**src/rtl/dmem_pkg.sv**
```systemverilog
// dmem_pkg: encodings shared by the data-memory port controller.
// Access sizes, FSM states, requester ids, alignment helpers.
package dmem_pkg;

  localparam logic [1:0] SZ_BYTE = 2'b00;
  localparam logic [1:0] SZ_HALF = 2'b01;
  localparam logic [1:0] SZ_WORD = 2'b10;

  localparam logic ID_CPU = 1'b0;
  localparam logic ID_DBG = 1'b1;

`ifdef DMEM_PORT_CTRL_SUBWORD_EN
  typedef enum logic [2:0] {
    IDLE    = 3'd0,
    RD      = 3'd1,
    CAP     = 3'd2,
    RMW_RD  = 3'd3,
    RMW_MRG = 3'd4,
    WR      = 3'd5,
    ACK     = 3'd6
  } state_e;
`else
  typedef enum logic [2:0] {
    IDLE = 3'd0,
    RD   = 3'd1,
    CAP  = 3'd2,
    WR   = 3'd5,
    ACK  = 3'd6
  } state_e;
`endif

  function automatic logic is_subword(
    input logic [1:0] sz
  );
    return (sz == SZ_BYTE) || (sz == SZ_HALF);
  endfunction

  // size 2'b11 behaves as a word
  function automatic logic misaligned(
    input logic [1:0] sz,
    input logic [1:0] lo
  );
    return ((sz == SZ_HALF) && lo[0]) ||
           (sz[1] && (lo != 2'b00));
  endfunction

endpackage

```
**src/rtl/dmem_lane_merge.sv**
```systemverilog
// dmem_lane_merge: little-endian lane extract (load) and lane merge (store).
// Ports: size_i, lane_i, word_i (RAM word), store_i (right-justified) -> load_o, merge_o.
module dmem_lane_merge
  import dmem_pkg::*;
#(
  parameter int NB_DATA = 32
) (
  input  logic [1:0]         size_i,
  input  logic [1:0]         lane_i,
  input  logic [NB_DATA-1:0] word_i,
  input  logic [NB_DATA-1:0] store_i,
  output logic [NB_DATA-1:0] load_o,
  output logic [NB_DATA-1:0] merge_o
);

  localparam int SW = $clog2(NB_DATA);

  logic [SW-1:0]      sh;
  logic [NB_DATA-1:0] mask;

  always_comb begin
    sh   = '0;
    mask = '1;
    unique case (1'b1)
      (size_i == SZ_BYTE): begin
        sh   = SW'({lane_i, 3'b000});
        mask = NB_DATA'(8'hFF) << sh;
      end
      (size_i == SZ_HALF): begin
        sh   = SW'({lane_i[1], 4'b0000});
        mask = NB_DATA'(16'hFFFF) << sh;
      end
      default: ;
    endcase
    load_o  = (word_i >> sh) & (mask >> sh);
    merge_o = (word_i & ~mask) |
              ((store_i << sh) & mask);
  end

endmodule

```
**src/rtl/dmem_port_ctrl.sv**
```systemverilog
// dmem_port_ctrl: round-robin CPU/debug arbiter and sequencer for the
// single-port data BRAM. CPU req/we/size/addr/wdata -> rdata/ack/err;
// debug req/we/addr/wdata -> rdata/ack; RAM ena/wea/addr/wdata, rdata in.
// Macro DMEM_PORT_CTRL_SUBWORD_EN: byte/half access, RMW, misalign errors.
module dmem_port_ctrl
  import dmem_pkg::*;
#(
  parameter int NB_DATA = 32,
  parameter int NB_ADDR = 10
) (
  input  logic               i_clk,
  input  logic               i_rst,
  input  logic               i_cpu_req,
  input  logic               i_cpu_we,
  input  logic [1:0]         i_cpu_size,
  input  logic [NB_ADDR+1:0] i_cpu_addr,
  input  logic [NB_DATA-1:0] i_cpu_wdata,
  output logic [NB_DATA-1:0] o_cpu_rdata,
  output logic               o_cpu_ack,
  output logic               o_cpu_err,
  input  logic               i_dbg_req,
  input  logic               i_dbg_we,
  input  logic [NB_ADDR-1:0] i_dbg_addr,
  input  logic [NB_DATA-1:0] i_dbg_wdata,
  output logic [NB_DATA-1:0] o_dbg_rdata,
  output logic               o_dbg_ack,
  output logic               o_ram_ena,
  output logic               o_ram_wea,
  output logic [NB_ADDR-1:0] o_ram_addr,
  output logic [NB_DATA-1:0] o_ram_wdata,
  input  logic [NB_DATA-1:0] i_ram_rdata
);

  state_e state_q, state_d;

  logic               id_q, last_q;
  logic               gid, grant, mis;
  logic [NB_ADDR-1:0] addr_q;
  logic [1:0]         size_q, lo_q;
  logic [1:0]         cpu_size, cpu_lo;
  logic [NB_DATA-1:0] wbuf_q;
  logic [NB_DATA-1:0] cpu_rdata_q, dbg_rdata_q;
  logic [NB_DATA-1:0] ld_data, mrg_data;

`ifdef DMEM_PORT_CTRL_SUBWORD_EN
  logic err_q;
  assign cpu_size = i_cpu_size;
  assign cpu_lo   = i_cpu_addr[1:0];
  assign mis      = misaligned(cpu_size, cpu_lo);
`else
  logic [NB_DATA+3:0] unused_cpu;
  assign unused_cpu = {i_cpu_size, i_cpu_addr[1:0], mrg_data};
  assign cpu_size   = SZ_WORD;
  assign cpu_lo     = 2'b00;
  assign mis        = 1'b0;
`endif

  // on a tie the requester not granted last wins
  assign gid = (i_cpu_req && i_dbg_req) ? ~last_q : i_dbg_req;

  dmem_lane_merge #(
    .NB_DATA (NB_DATA)
  ) u_lane (
    .size_i  (size_q),
    .lane_i  (lo_q),
    .word_i  (i_ram_rdata),
    .store_i (wbuf_q),
    .load_o  (ld_data),
    .merge_o (mrg_data)
  );

  always_comb begin
    state_d = state_q;
    grant   = 1'b0;
    unique case (state_q)
      IDLE: begin
        if (i_cpu_req || i_dbg_req) begin
          grant = 1'b1;
          if (gid == ID_DBG)
            state_d = i_dbg_we ? WR : RD;
          else if (mis)
            state_d = ACK;
          else if (!i_cpu_we)
            state_d = RD;
`ifdef DMEM_PORT_CTRL_SUBWORD_EN
          else if (is_subword(cpu_size))
            state_d = RMW_RD;
`endif
          else
            state_d = WR;
        end
      end
      RD:      state_d = CAP;
      CAP:     state_d = ACK;
`ifdef DMEM_PORT_CTRL_SUBWORD_EN
      RMW_RD:  state_d = RMW_MRG;
      RMW_MRG: state_d = WR;
`endif
      WR:      state_d = ACK;
      ACK:     state_d = IDLE;
      default: state_d = IDLE;
    endcase
  end

  always_ff @(posedge i_clk) begin
    if (i_rst) begin
      state_q     <= IDLE;
      id_q        <= ID_CPU;
      last_q      <= ID_CPU;
      addr_q      <= '0;
      size_q      <= SZ_WORD;
      lo_q        <= 2'b00;
      wbuf_q      <= '0;
      cpu_rdata_q <= '0;
      dbg_rdata_q <= '0;
`ifdef DMEM_PORT_CTRL_SUBWORD_EN
      err_q       <= 1'b0;
`endif
    end else begin
      state_q <= state_d;
      if (grant) begin
        id_q   <= gid;
        last_q <= gid;
        if (gid == ID_DBG) begin
          addr_q <= i_dbg_addr;
          size_q <= SZ_WORD;
          lo_q   <= 2'b00;
          wbuf_q <= i_dbg_wdata;
        end else begin
          addr_q <= i_cpu_addr[NB_ADDR+1:2];
          size_q <= cpu_size;
          lo_q   <= cpu_lo;
          wbuf_q <= i_cpu_wdata;
        end
`ifdef DMEM_PORT_CTRL_SUBWORD_EN
        err_q <= (gid == ID_CPU) && mis;
`endif
      end
      if (state_q == CAP) begin
        if (id_q == ID_CPU)
          cpu_rdata_q <= ld_data;
        else
          dbg_rdata_q <= ld_data;
      end
`ifdef DMEM_PORT_CTRL_SUBWORD_EN
      // write buffer takes the merged word for the WR beat
      if (state_q == RMW_MRG)
        wbuf_q <= mrg_data;
`endif
    end
  end

  always_comb begin
    o_ram_ena = 1'b0;
    o_ram_wea = 1'b0;
    unique case (state_q)
      RD:     o_ram_ena = 1'b1;
`ifdef DMEM_PORT_CTRL_SUBWORD_EN
      RMW_RD: o_ram_ena = 1'b1;
`endif
      WR: begin
        o_ram_ena = 1'b1;
        o_ram_wea = 1'b1;
      end
      default: ;
    endcase
    o_ram_addr  = o_ram_ena ? addr_q : '0;
    o_ram_wdata = o_ram_wea ? wbuf_q : '0;
  end

  assign o_cpu_ack   = (state_q == ACK) && (id_q == ID_CPU);
  assign o_dbg_ack   = (state_q == ACK) && (id_q == ID_DBG);
  assign o_cpu_rdata = cpu_rdata_q;
  assign o_dbg_rdata = dbg_rdata_q;

`ifdef DMEM_PORT_CTRL_SUBWORD_EN
  assign o_cpu_err = o_cpu_ack && err_q;
`else
  assign o_cpu_err = 1'b0;
`endif

endmodule

```
**config.mk**
```make
export PLATFORM = ihp-sg13g2
export DESIGN_NAME = dmem_port_ctrl
export DESIGN_NICKNAME = d
export VERILOG_FILES = /design/src/rtl/dmem_pkg.sv /design/src/rtl/dmem_lane_merge.sv /design/src/rtl/dmem_port_ctrl.sv
export SDC_FILE = /design/constraint.sdc
export NUM_CORES = 1
export LEC_CHECK = 0
export BUFFER_PORTS_ARGS = -buffer_cell sg13g2_buf_2
export CAP_MARGIN = 20
export CORE_MARGIN = 18
export CORE_UTILIZATION = 54
export CTS_BUF_LIST = sg13g2_buf_2 sg13g2_buf_4 sg13g2_buf_8
export DETAILED_ROUTE_END_ITERATION = 10
export PLACE_DENSITY_LB_ADDON = 0.15
export REMOVE_ABC_BUFFERS = 1
export SYNTH_ARGS = -nofsm -noshare
export SYNTH_HDL_FRONTEND = slang
export SYNTH_HIERARCHICAL = 1
export SYNTH_SLANG_ARGS = --single-unit
```
**constraint.sdc**
```tcl
create_clock -name i_clk -period 1.4 [get_ports i_clk]
set_clock_uncertainty 0.1 [all_clocks]
set_input_delay 0.21 -clock i_clk [delete_from_list [all_inputs] [get_ports i_clk]]
set_output_delay 0.21 -clock i_clk [all_outputs]
set_load 0.02 [all_outputs]
```
==> results of run 1 <==
per-stage QoR:
step	utilization	cell area, um2
2_1_floorplan	-	10900
3_3_place_gp	0.700	13800
3_5_place_dp	0.700	13800
4_1_cts	0.722	14200
5_1_grt	0.724	14300
6_report	0.724	14300
worst register-to-register path, stage by stage, from the launching register on:
cell      delay, ns
dfrbpq_1       0.21
or2_1          0.17
nor2_2         0.11
o21ai_1        0.09
buf_2          0.13
buf_2          0.14
a221oi_1       0.18
metal layers:
metal | track usage | wire length, um | up-vias
Metal1 | - | - | 3040
Metal2 | 0.268 | 13500 | 2529
Metal3 | 0.183 | 12500 | 106
Metal4 | 0.00302 | 681 | 0
Metal5 | 0 | 0 | -
cell type report:
cell class                 count  area [um2]
inverter                      55         305
multi-input combinational    439        4320
tie                          120         871
timing repair buffer         326        2990
sequential                   110        5390
clock inverter                 2        10.9
fill                         972        5450
clock buffer                  17         401
what timing repair did:
| item | in CTS | in global routing |
|---|---|---|
| pin swaps | 0 | 1 |
| setup buffers | 0 | 1 |
| gates resized for setup | 7 | 11 |
| endpoints found under the setup margin | 37 | 45 |
sequential cells by signal, summed over array words and instances, names as in the netlist:
signal and flops:
o_dbg_rdata 32, last_q 1, wbuf_q 32, addr_q 10, state_q 3, o_cpu_rdata 32
worst max path at each step:
stage / startpoint / endpoint / slack, ns
after floorplan: state_q[2] / addr_q[0] / -0.71
after global placement: state_q[2] / wbuf_q[2] / 0.14
after detailed placement: state_q[2] / wbuf_q[2] / 0.08
after CTS: state_q[0] / o_ram_wdata[31] / 0.02
after global routing: state_q[0] / o_ram_wdata[6] / -0.005
final: state_q[0] / o_ram_addr[8] / 0.09
power by group through the flow:
stage / logic (mW) / registers (mW) / clock network [mW]
after floorplan: 0.543 / 4.74 / 0
after global placement: 1.08 / 4.72 / 0
after detailed placement: 1.10 / 4.73 / 0
after CTS: 1.10 / 4.68 / 1.66
after global routing: 1.26 / 4.70 / 1.77
final: 1.13 / 4.68 / 1.63
==> flow_summary.json, run 1 <==
{
  "synth.cell_area_um2": 10800,
  "period_share": 0.936,
  "num_vias": 5675,
  "hold_buffers": 0,
  "yosysWarnings": 4,
  "grt_max_degree": 17,
  "power.leakage_nw": 418,
  "cp-start-kind": "flop",
  "grt.total_usage": 0.111,
  "die_x_um": 178,
  "pwr-share-comb": 0.152,
  "cp_cell_sequence": "nor2b_2 -> buf_1 -> buf_4 -> and2_1 -> buf_2",
  "initial_core_util": 0.548,
  "post-place-ws_ns": 0.0818,
  "status": "finished with violations",
  "syn_to_final_growth_pct": 32.0,
  "cts_inserted_buffers": 17,
  "ctsHtreeMaxLevel": 4,
  "hold_depth": 3,
  "crit_family": "buffers and inverters",
  "vdd_drop_max_mv": 9.33,
  "hold_path.class": "in -> reg",
  "port_buffers": 231,
  "p_clk_frac": 0.219,
  "clk_latency_ns": 0.23,
  "r2r-end": "wbuf_q[2]",
  "fmax_ghz": 0.763,
  "rr_startpoint": "state_q[2]",
  "hold_path.startpoint": "i_cpu_addr[6]",
  "antenna_left": 0,
  "mostFrequentLayoutCell": "buf_2",
  "r2r_cells": 6,
  "crit_path_max_fanout": 8,
  "cp.depth": 5,
  "internal_power_mw": 5.98,
  "drt-pass1-iter-count": 4,
  "ios": 237,
  "slew_viol_final": 0,
  "path_buf_inv": 3,
  "clkTransAtPathRegs_ns": 0.03,
  "hold_viol_final": 0,
  "dieArea_um2": 31500,
  "final_nets": 1195,
  "antenna_found_initial": 0,
  "period_needed_ns": 1.31,
  "worst_slew_pin_slew_ns": 0.322,
  "power_mw": 7.44,
  "syn_inst": 673,
  "drive_gt1_frac": 0.268,
  "core_area_um2": 19700,
  "drt-initial-drc-count": 334,
  "dpl.cell_count": 1049,
  "totalWireLength_um": 26600,
  "post_drt_wl_per_cell_um": 24.9,
  "relSlewSlack": 0.871,
  "r2r_slack_ns": 0.12,
  "die_h_um": 178,
  "well_tap_count": 0,
  "syn_area_per_cell_um2": 16.1,
  "path_class": "reg -> out",
  "end_kind": "output port",
  "p_per_area_nw_per_um2": 521,
  "gr-total-overflow": 0,
  "routed_via_density": 5.31,
  "p_sw_frac": 0.197,
  "critPathArrivalTime_ns": 1.00,
  "insertedDiodeCount": 0,
  "slowest_stage": "dfrbpq_2",
  "grt_pass1_wl_um": 39700,
  "maxCapViolCount": 0,
  "slowest_delay_ns": 0.19,
  "critical_path_required_ns": 1.09,
  "drv_fanout": 1,
  "rows": 37,
  "power_frac_seq": 0.629,
  "clk_path_buf_depth": 2,
  "cts_tree": "done",
  "whs_endpoint": "addr_q[4]",
  "place_hpwl_um": 21800,
  "setup-violations-final": 0,
  "layout_common_cells": "buf_2, nand2_1, tiehi, dfrbpq_1, a21oi_1",
  "drc_errors": 0,
  "cts_root_buf": "buf_8",
  "violations": "max-fanout violations",
  "final_cells": 1069,
  "switchingPower_mw": 1.47,
  "cts.sinks": 110,
  "holdWs_ns": 0.119,
  "gp_congestion": 0.571,
  "setup_slack_ns": 0.0893,
  "fin_setup_tns_ns": 0,
  "first_global_vias": 5909
}
Power figures use the tool's default switching activity.
==> inputs of run 2 (changes only) <==
--- a/config.mk
+++ b/config.mk
@@ -9,9 +9,9 @@
 export CAP_MARGIN = 20
 export CORE_MARGIN = 18
 export CORE_UTILIZATION = 54
-export CTS_BUF_LIST = sg13g2_buf_2 sg13g2_buf_4 sg13g2_buf_8
+export CTS_BUF_LIST = sg13g2_buf_4
 export DETAILED_ROUTE_END_ITERATION = 10
-export PLACE_DENSITY_LB_ADDON = 0.15
+export PLACE_DENSITY = 0.84
 export REMOVE_ABC_BUFFERS = 1
 export SYNTH_ARGS = -nofsm -noshare
 export SYNTH_HDL_FRONTEND = slang
==> flow_summary.json, run 2 (synthesis gave the netlist of run 1 again) <==
{
  "status": "finished with violations",
  "violations": "max-fanout violations",
  "num_vias": 5861,
  "rows": 37,
  "drc_errors": 0,
  "cts.sinks": 110,
  "dieArea_um2": 31500,
  "post-place-ws_ns": 0.0640,
  "fin_area_um2": 14500,
  "port_buffers": 231,
  "antenna_left": 0,
  "hold_viol_final": 0,
  "rsz0062_at_grt": "true",
  "gr-total-overflow": 0,
  "grt_max_degree": 17,
  "setup-violations-final": 0,
  "slew_viol_final": 0,
  "totalWireLength_um": 27500,
  "gp_congestion": 0.601,
  "insertedDiodeCount": 0,
  "place_hpwl_um": 22300,
  "end_kind": "output port",
  "layout_common_cells": "buf_2, nand2_1, tiehi, dfrbpq_1, a21oi_1",
  "mostFrequentLayoutCell": "buf_2",
  "cts_tree": "done",
  "cp-start-kind": "flop",
  "maxCapViolCount": 0,
  "power_mw": 6.94,
  "fin_setup_tns_ns": 0,
  "drt-pass1-iter-count": 5,
  "die_h_um": 178,
  "routed_via_density": 5.49,
  "relSlewSlack": 0.925,
  "cts_inserted_buffers": 17,
  "first_global_vias": 5958,
  "die_x_um": 178,
  "worst_slew_pin_slew_ns": 0.187,
  "initial_core_util": 0.548,
  "drv_fanout": 1,
  "fmax_ghz": 0.730,
  "syn_to_final_growth_pct": 34.4,
  "final_nets": 1194,
  "crit_path_max_fanout": 8,
  "ios": 237,
  "well_tap_count": 0,
  "dpl.cell_count": 1042,
  "drt-initial-drc-count": 365,
  "period_needed_ns": 1.37,
  "final_util": 0.737,
  "vdd_drop_max_mv": 13.8,
  "drive_gt1_frac": 0.295,
  "critPathArrivalTime_ns": 1.06,
  "clk_latency_ns": 0.30,
  "grt_pass1_wl_um": 40000,
  "setup_slack_ns": 0.0308,
  "hold_path.class": "in -> reg",
  "power.leakage_nw": 413,
  "final_cells": 1068,
  "holdWs_ns": 0.0444,
  "period_share": 0.978,
  "post_dp_cell_area_um2": 13700,
  "critical_path_required_ns": 1.09,
  "post_drt_wl_per_cell_um": 25.7,
  "nFillCells": 925,
  "clkTransAtPathRegs_ns": 0.05,
  "core_area_um2": 19700,
  "antenna_found_initial": 0,
  "grt.total_usage": 0.112,
  "cts_root_buf": "buf_4",
  "clk_path_buf_depth": 2,
  "hold_buffers": 0,
  "path_class": "reg -> out",
  "ctsHtreeMaxLevel": 4,
  "p_per_area_nw_per_um2": 477
}
## run 2: cell types whose count changed in the layout (fill, tap and decap cells not counted)
| cell | change |
|---|---|
| inv_2 | +1 |
| buf_4 | +14 |
| inv_4 | -1 |
| nor2_1 | -28 |
| buf_1 | -1 |
| buf_2 | -16 |
| inv_1 | -1 |
| nor2_2 | +28 |
| buf_16 | +2 |
| inv_8 | +1 |
## run 2: cell type report
class | instances | area (um2) | area share
clock inverters | 2 | 10.9 | 0.000749
tie cells | 120 | 871 | 0.0599
repair buffers | 325 | 3290 | 0.226
inverters | 55 | 314 | 0.0216
multi-input cells | 439 | 4420 | 0.304
flip-flops and latches | 110 | 5390 | 0.371
clock buffers | 17 | 247 | 0.0170
## run 2: final timing paths
check                       start               to  slack, ns  depth (start not counted)
hold / removal    i_cpu_wdata[15]       wbuf_q[15]       0.04                          3
hold reg to reg   o_dbg_rdata[23]  o_dbg_rdata[23]       0.20                          2
setup / recovery       state_q[0]   o_ram_wdata[9]       0.03                          6
setup reg to reg       state_q[0]       wbuf_q[23]       0.08                          7
## run 2: critical path, cell delays in order (launching register included)
cell      delay, ns
dfrbpq_2       0.19
nor2b_2        0.10
and2_2         0.14
inv_8          0.06
buf_8          0.09
nor2_1         0.06
buf_2          0.11
## run 2: timing repair
| item | in CTS | in global routing |
|---|---|---|
| setup buffers | 1 | 6 |
| pin swaps | 0 | 5 |
| endpoints found under the setup margin | 42 | 80 |
| gates resized for setup | 12 | 63 |
## run 2: power breakdown
| part | internal, mW | switching, mW |
|---|---|---|
| clock network | 0.449 | 0.634 |
| registers | 4.60 | 0.0628 |
| logic | 0.488 | 0.704 |
## run 2: layer usage
metal	track usage	vias to the layer above	wire, um
Metal3	0.190	170	13000
Metal2	0.263	2648	13500
Metal1	-	3035	-
Metal4	0.00130	8	915
Metal5	0	-	50
==> inputs of run 3 (changes only) <==
--- a/config.mk
+++ b/config.mk
@@ -5,10 +5,11 @@
 export SDC_FILE = /design/constraint.sdc
 export NUM_CORES = 1
 export LEC_CHECK = 0
+export ABC_AREA = 1
 export BUFFER_PORTS_ARGS = -buffer_cell sg13g2_buf_2
 export CAP_MARGIN = 20
 export CORE_MARGIN = 18
-export CORE_UTILIZATION = 54
+export CORE_UTILIZATION = 55
 export CTS_BUF_LIST = sg13g2_buf_4
 export DETAILED_ROUTE_END_ITERATION = 10
 export PLACE_DENSITY = 0.84
==> flow_summary.json, run 3 <==
{
  "rr_startpoint": "state_q[2]",
  "first_global_vias": 6749,
  "metal4WireLength_um": 1160,
  "slew_viol_final": 0,
  "yosysWarnings": 4,
  "cts_root_buf": "buf_4",
  "routed_via_density": 5.12,
  "syn_area_per_cell_um2": 13.8,
  "slowest_stage": "dfrbpq_2",
  "path_class": "reg -> out",
  "ctsHtreeMaxLevel": 4,
  "r2r-end": "o_dbg_rdata[8]",
  "period_needed_ns": 1.39,
  "drt-pass1-iter-count": 5,
  "grt_max_degree": 26,
  "hold_viol_final": 0,
  "end_kind": "output port",
  "grt_pass1_wl_um": 45200,
  "drive_gt1_frac": 0.287,
  "hold_path.startpoint": "i_cpu_we",
  "grt.total_usage": 0.118,
  "drc_errors": 0,
  "drv_fanout": 1,
  "cts.sinks": 110,
  "syn_inst": 864,
  "gp_congestion": 0.604,
  "clkTransAtPathRegs_ns": 0.05,
  "crit_path_max_fanout": 6,
  "vdd_drop_max_mv": 15.0,
  "worst_slew_pin_slew_ns": 0.241,
  "die_h_um": 183,
  "place_hpwl_um": 22300,
  "critPathArrivalTime_ns": 1.08,
  "ios": 237,
  "antenna_found_initial": 0,
  "fmax_ghz": 0.720,
  "initial_core_util": 0.565,
  "critical_path_required_ns": 1.09,
  "timing.critical_path.mode_cell": "buf_2",
  "whs_endpoint": "state_q[2]",
  "synth.cell_area_um2": 11900,
  "crit_family": "buffers and inverters",
  "p_per_area_nw_per_um2": 489,
  "relSlewSlack": 0.904,
  "fin_area_um2": 16000,
  "violations": "max-fanout violations",
  "syn_to_final_growth_pct": 34.5,
  "wl_metal2_um": 15000,
  "num_vias": 6645,
  "port_buffers": 231,
  "antenna_left": 0,
  "cp_cell_sequence": "nand2_2 -> nor2_2 -> inv_4 -> buf_2 -> nor2_1 -> buf_2",
  "die_x_um": 183,
  "cp-start-kind": "flop",
  "totalWireLength_um": 30100,
  "path_buf_inv": 3,
  "rows": 38,
  "r2r_slack_ns": 0.08,
  "r2r_cells": 8,
  "slowest_delay_ns": 0.22,
  "rsz0062_at_grt": "true",
  "hold_depth": 5,
  "gr-total-overflow": 0,
  "cts_tree": "done",
  "maxCapViolCount": 0,
  "period_share": 0.992,
  "post_drt_wl_per_cell_um": 23.1,
  "status": "finished with violations",
  "hold_path.class": "in -> reg",
  "power_mw": 7.81,
  "setup-violations-final": 0,
  "post_dp_cell_area_um2": 14800,
  "insertedDiodeCount": 0,
  "drt-initial-drc-count": 399,
  "metal3_length_um": 13900,
  "mostFrequentLayoutCell": "buf_2",
  "core_area_um2": 21000,
  "cts_inserted_buffers": 17,
  "well_tap_count": 0,
  "layout_common_cells": "buf_2, nor2_1, nand2_1, tiehi, dfrbpq_1",
  "clk_latency_ns": 0.30,
  "clk_path_buf_depth": 2,
  "final_nets": 1425,
  "power.leakage_nw": 426,
  "dieArea_um2": 33500
}
[run 3: cell type report]
cell class	instances	area, um2
Clock buffer	17	247
Clock inverter	2	10.9
Fill cell	934	5040
Inverter	79	452
Multi-Input combinational cell	610	5330
Sequential cell	110	5390
Tie cell	115	835
Timing Repair Buffer	366	3720
[run 3: worst max-delay path by stage]
stage / startpoint / end / slack [ns] / depth (start not counted)
2_1_floorplan: state_q[0] / addr_q[0] / -0.49 / 4
3_3_place_gp: state_q[1] / o_ram_wdata[12] / 0.03 / 7
3_5_place_dp: state_q[1] / o_ram_wdata[12] / -0.02 / 7
4_1_cts: state_q[0] / o_ram_addr[3] / 0.002 / 5
5_1_grt: state_q[1] / o_ram_wdata[7] / -0.09 / 7
6_report: state_q[0] / o_ram_wdata[7] / 0.01 / 6
[run 3: through the flow]
step                hold WS (ns)   util  setup slack, ns  instances  TNS (ns)
finish                    0.0550  0.760           0.0111       1299         0
detailed placement         0.209  0.705          -0.0203       1229    -0.109
global route              0.0213  0.760          -0.0909       1299     -1.62
floorplan                  0.163      -           -0.493        914    -21.98
CTS                       0.0282  0.753          0.00181       1296         0
global placement           0.203  0.705           0.0308       1229         0
[run 3: where the power goes]
group,total [mW],internal (mW),switching (mW)
Clock,1.12,0.449,0.674
Combinational,1.82,0.731,1.09
Sequential,4.87,4.77,0.0967
Total,7.81,5.95,1.86
[run 3: worst reg2reg max path: cells and delay by family, from the launching register on]
kind          cells  stage delay, ns
simple gates      5            0.51
buf+inv           3            0.40
flops             1            0.19
[run 3: per-layer routing]
metal,vias up,share of wire,global-route usage
Metal2,2945,0.50,0.289
Metal3,212,0.46,0.193
Metal1,3486,-,-
Metal5,-,0.00050,0
Metal4,2,0.039,0.00242
[run 3: repair_timing]
action                                  4_1_cts  5_1_grt
endpoints found under the hold margin        42        0
gates resized for setup                      14       24
hold buffers                                 42        0
endpoints found under the setup margin       37       39
setup buffers                                 6        5
pin swaps                                     1        2
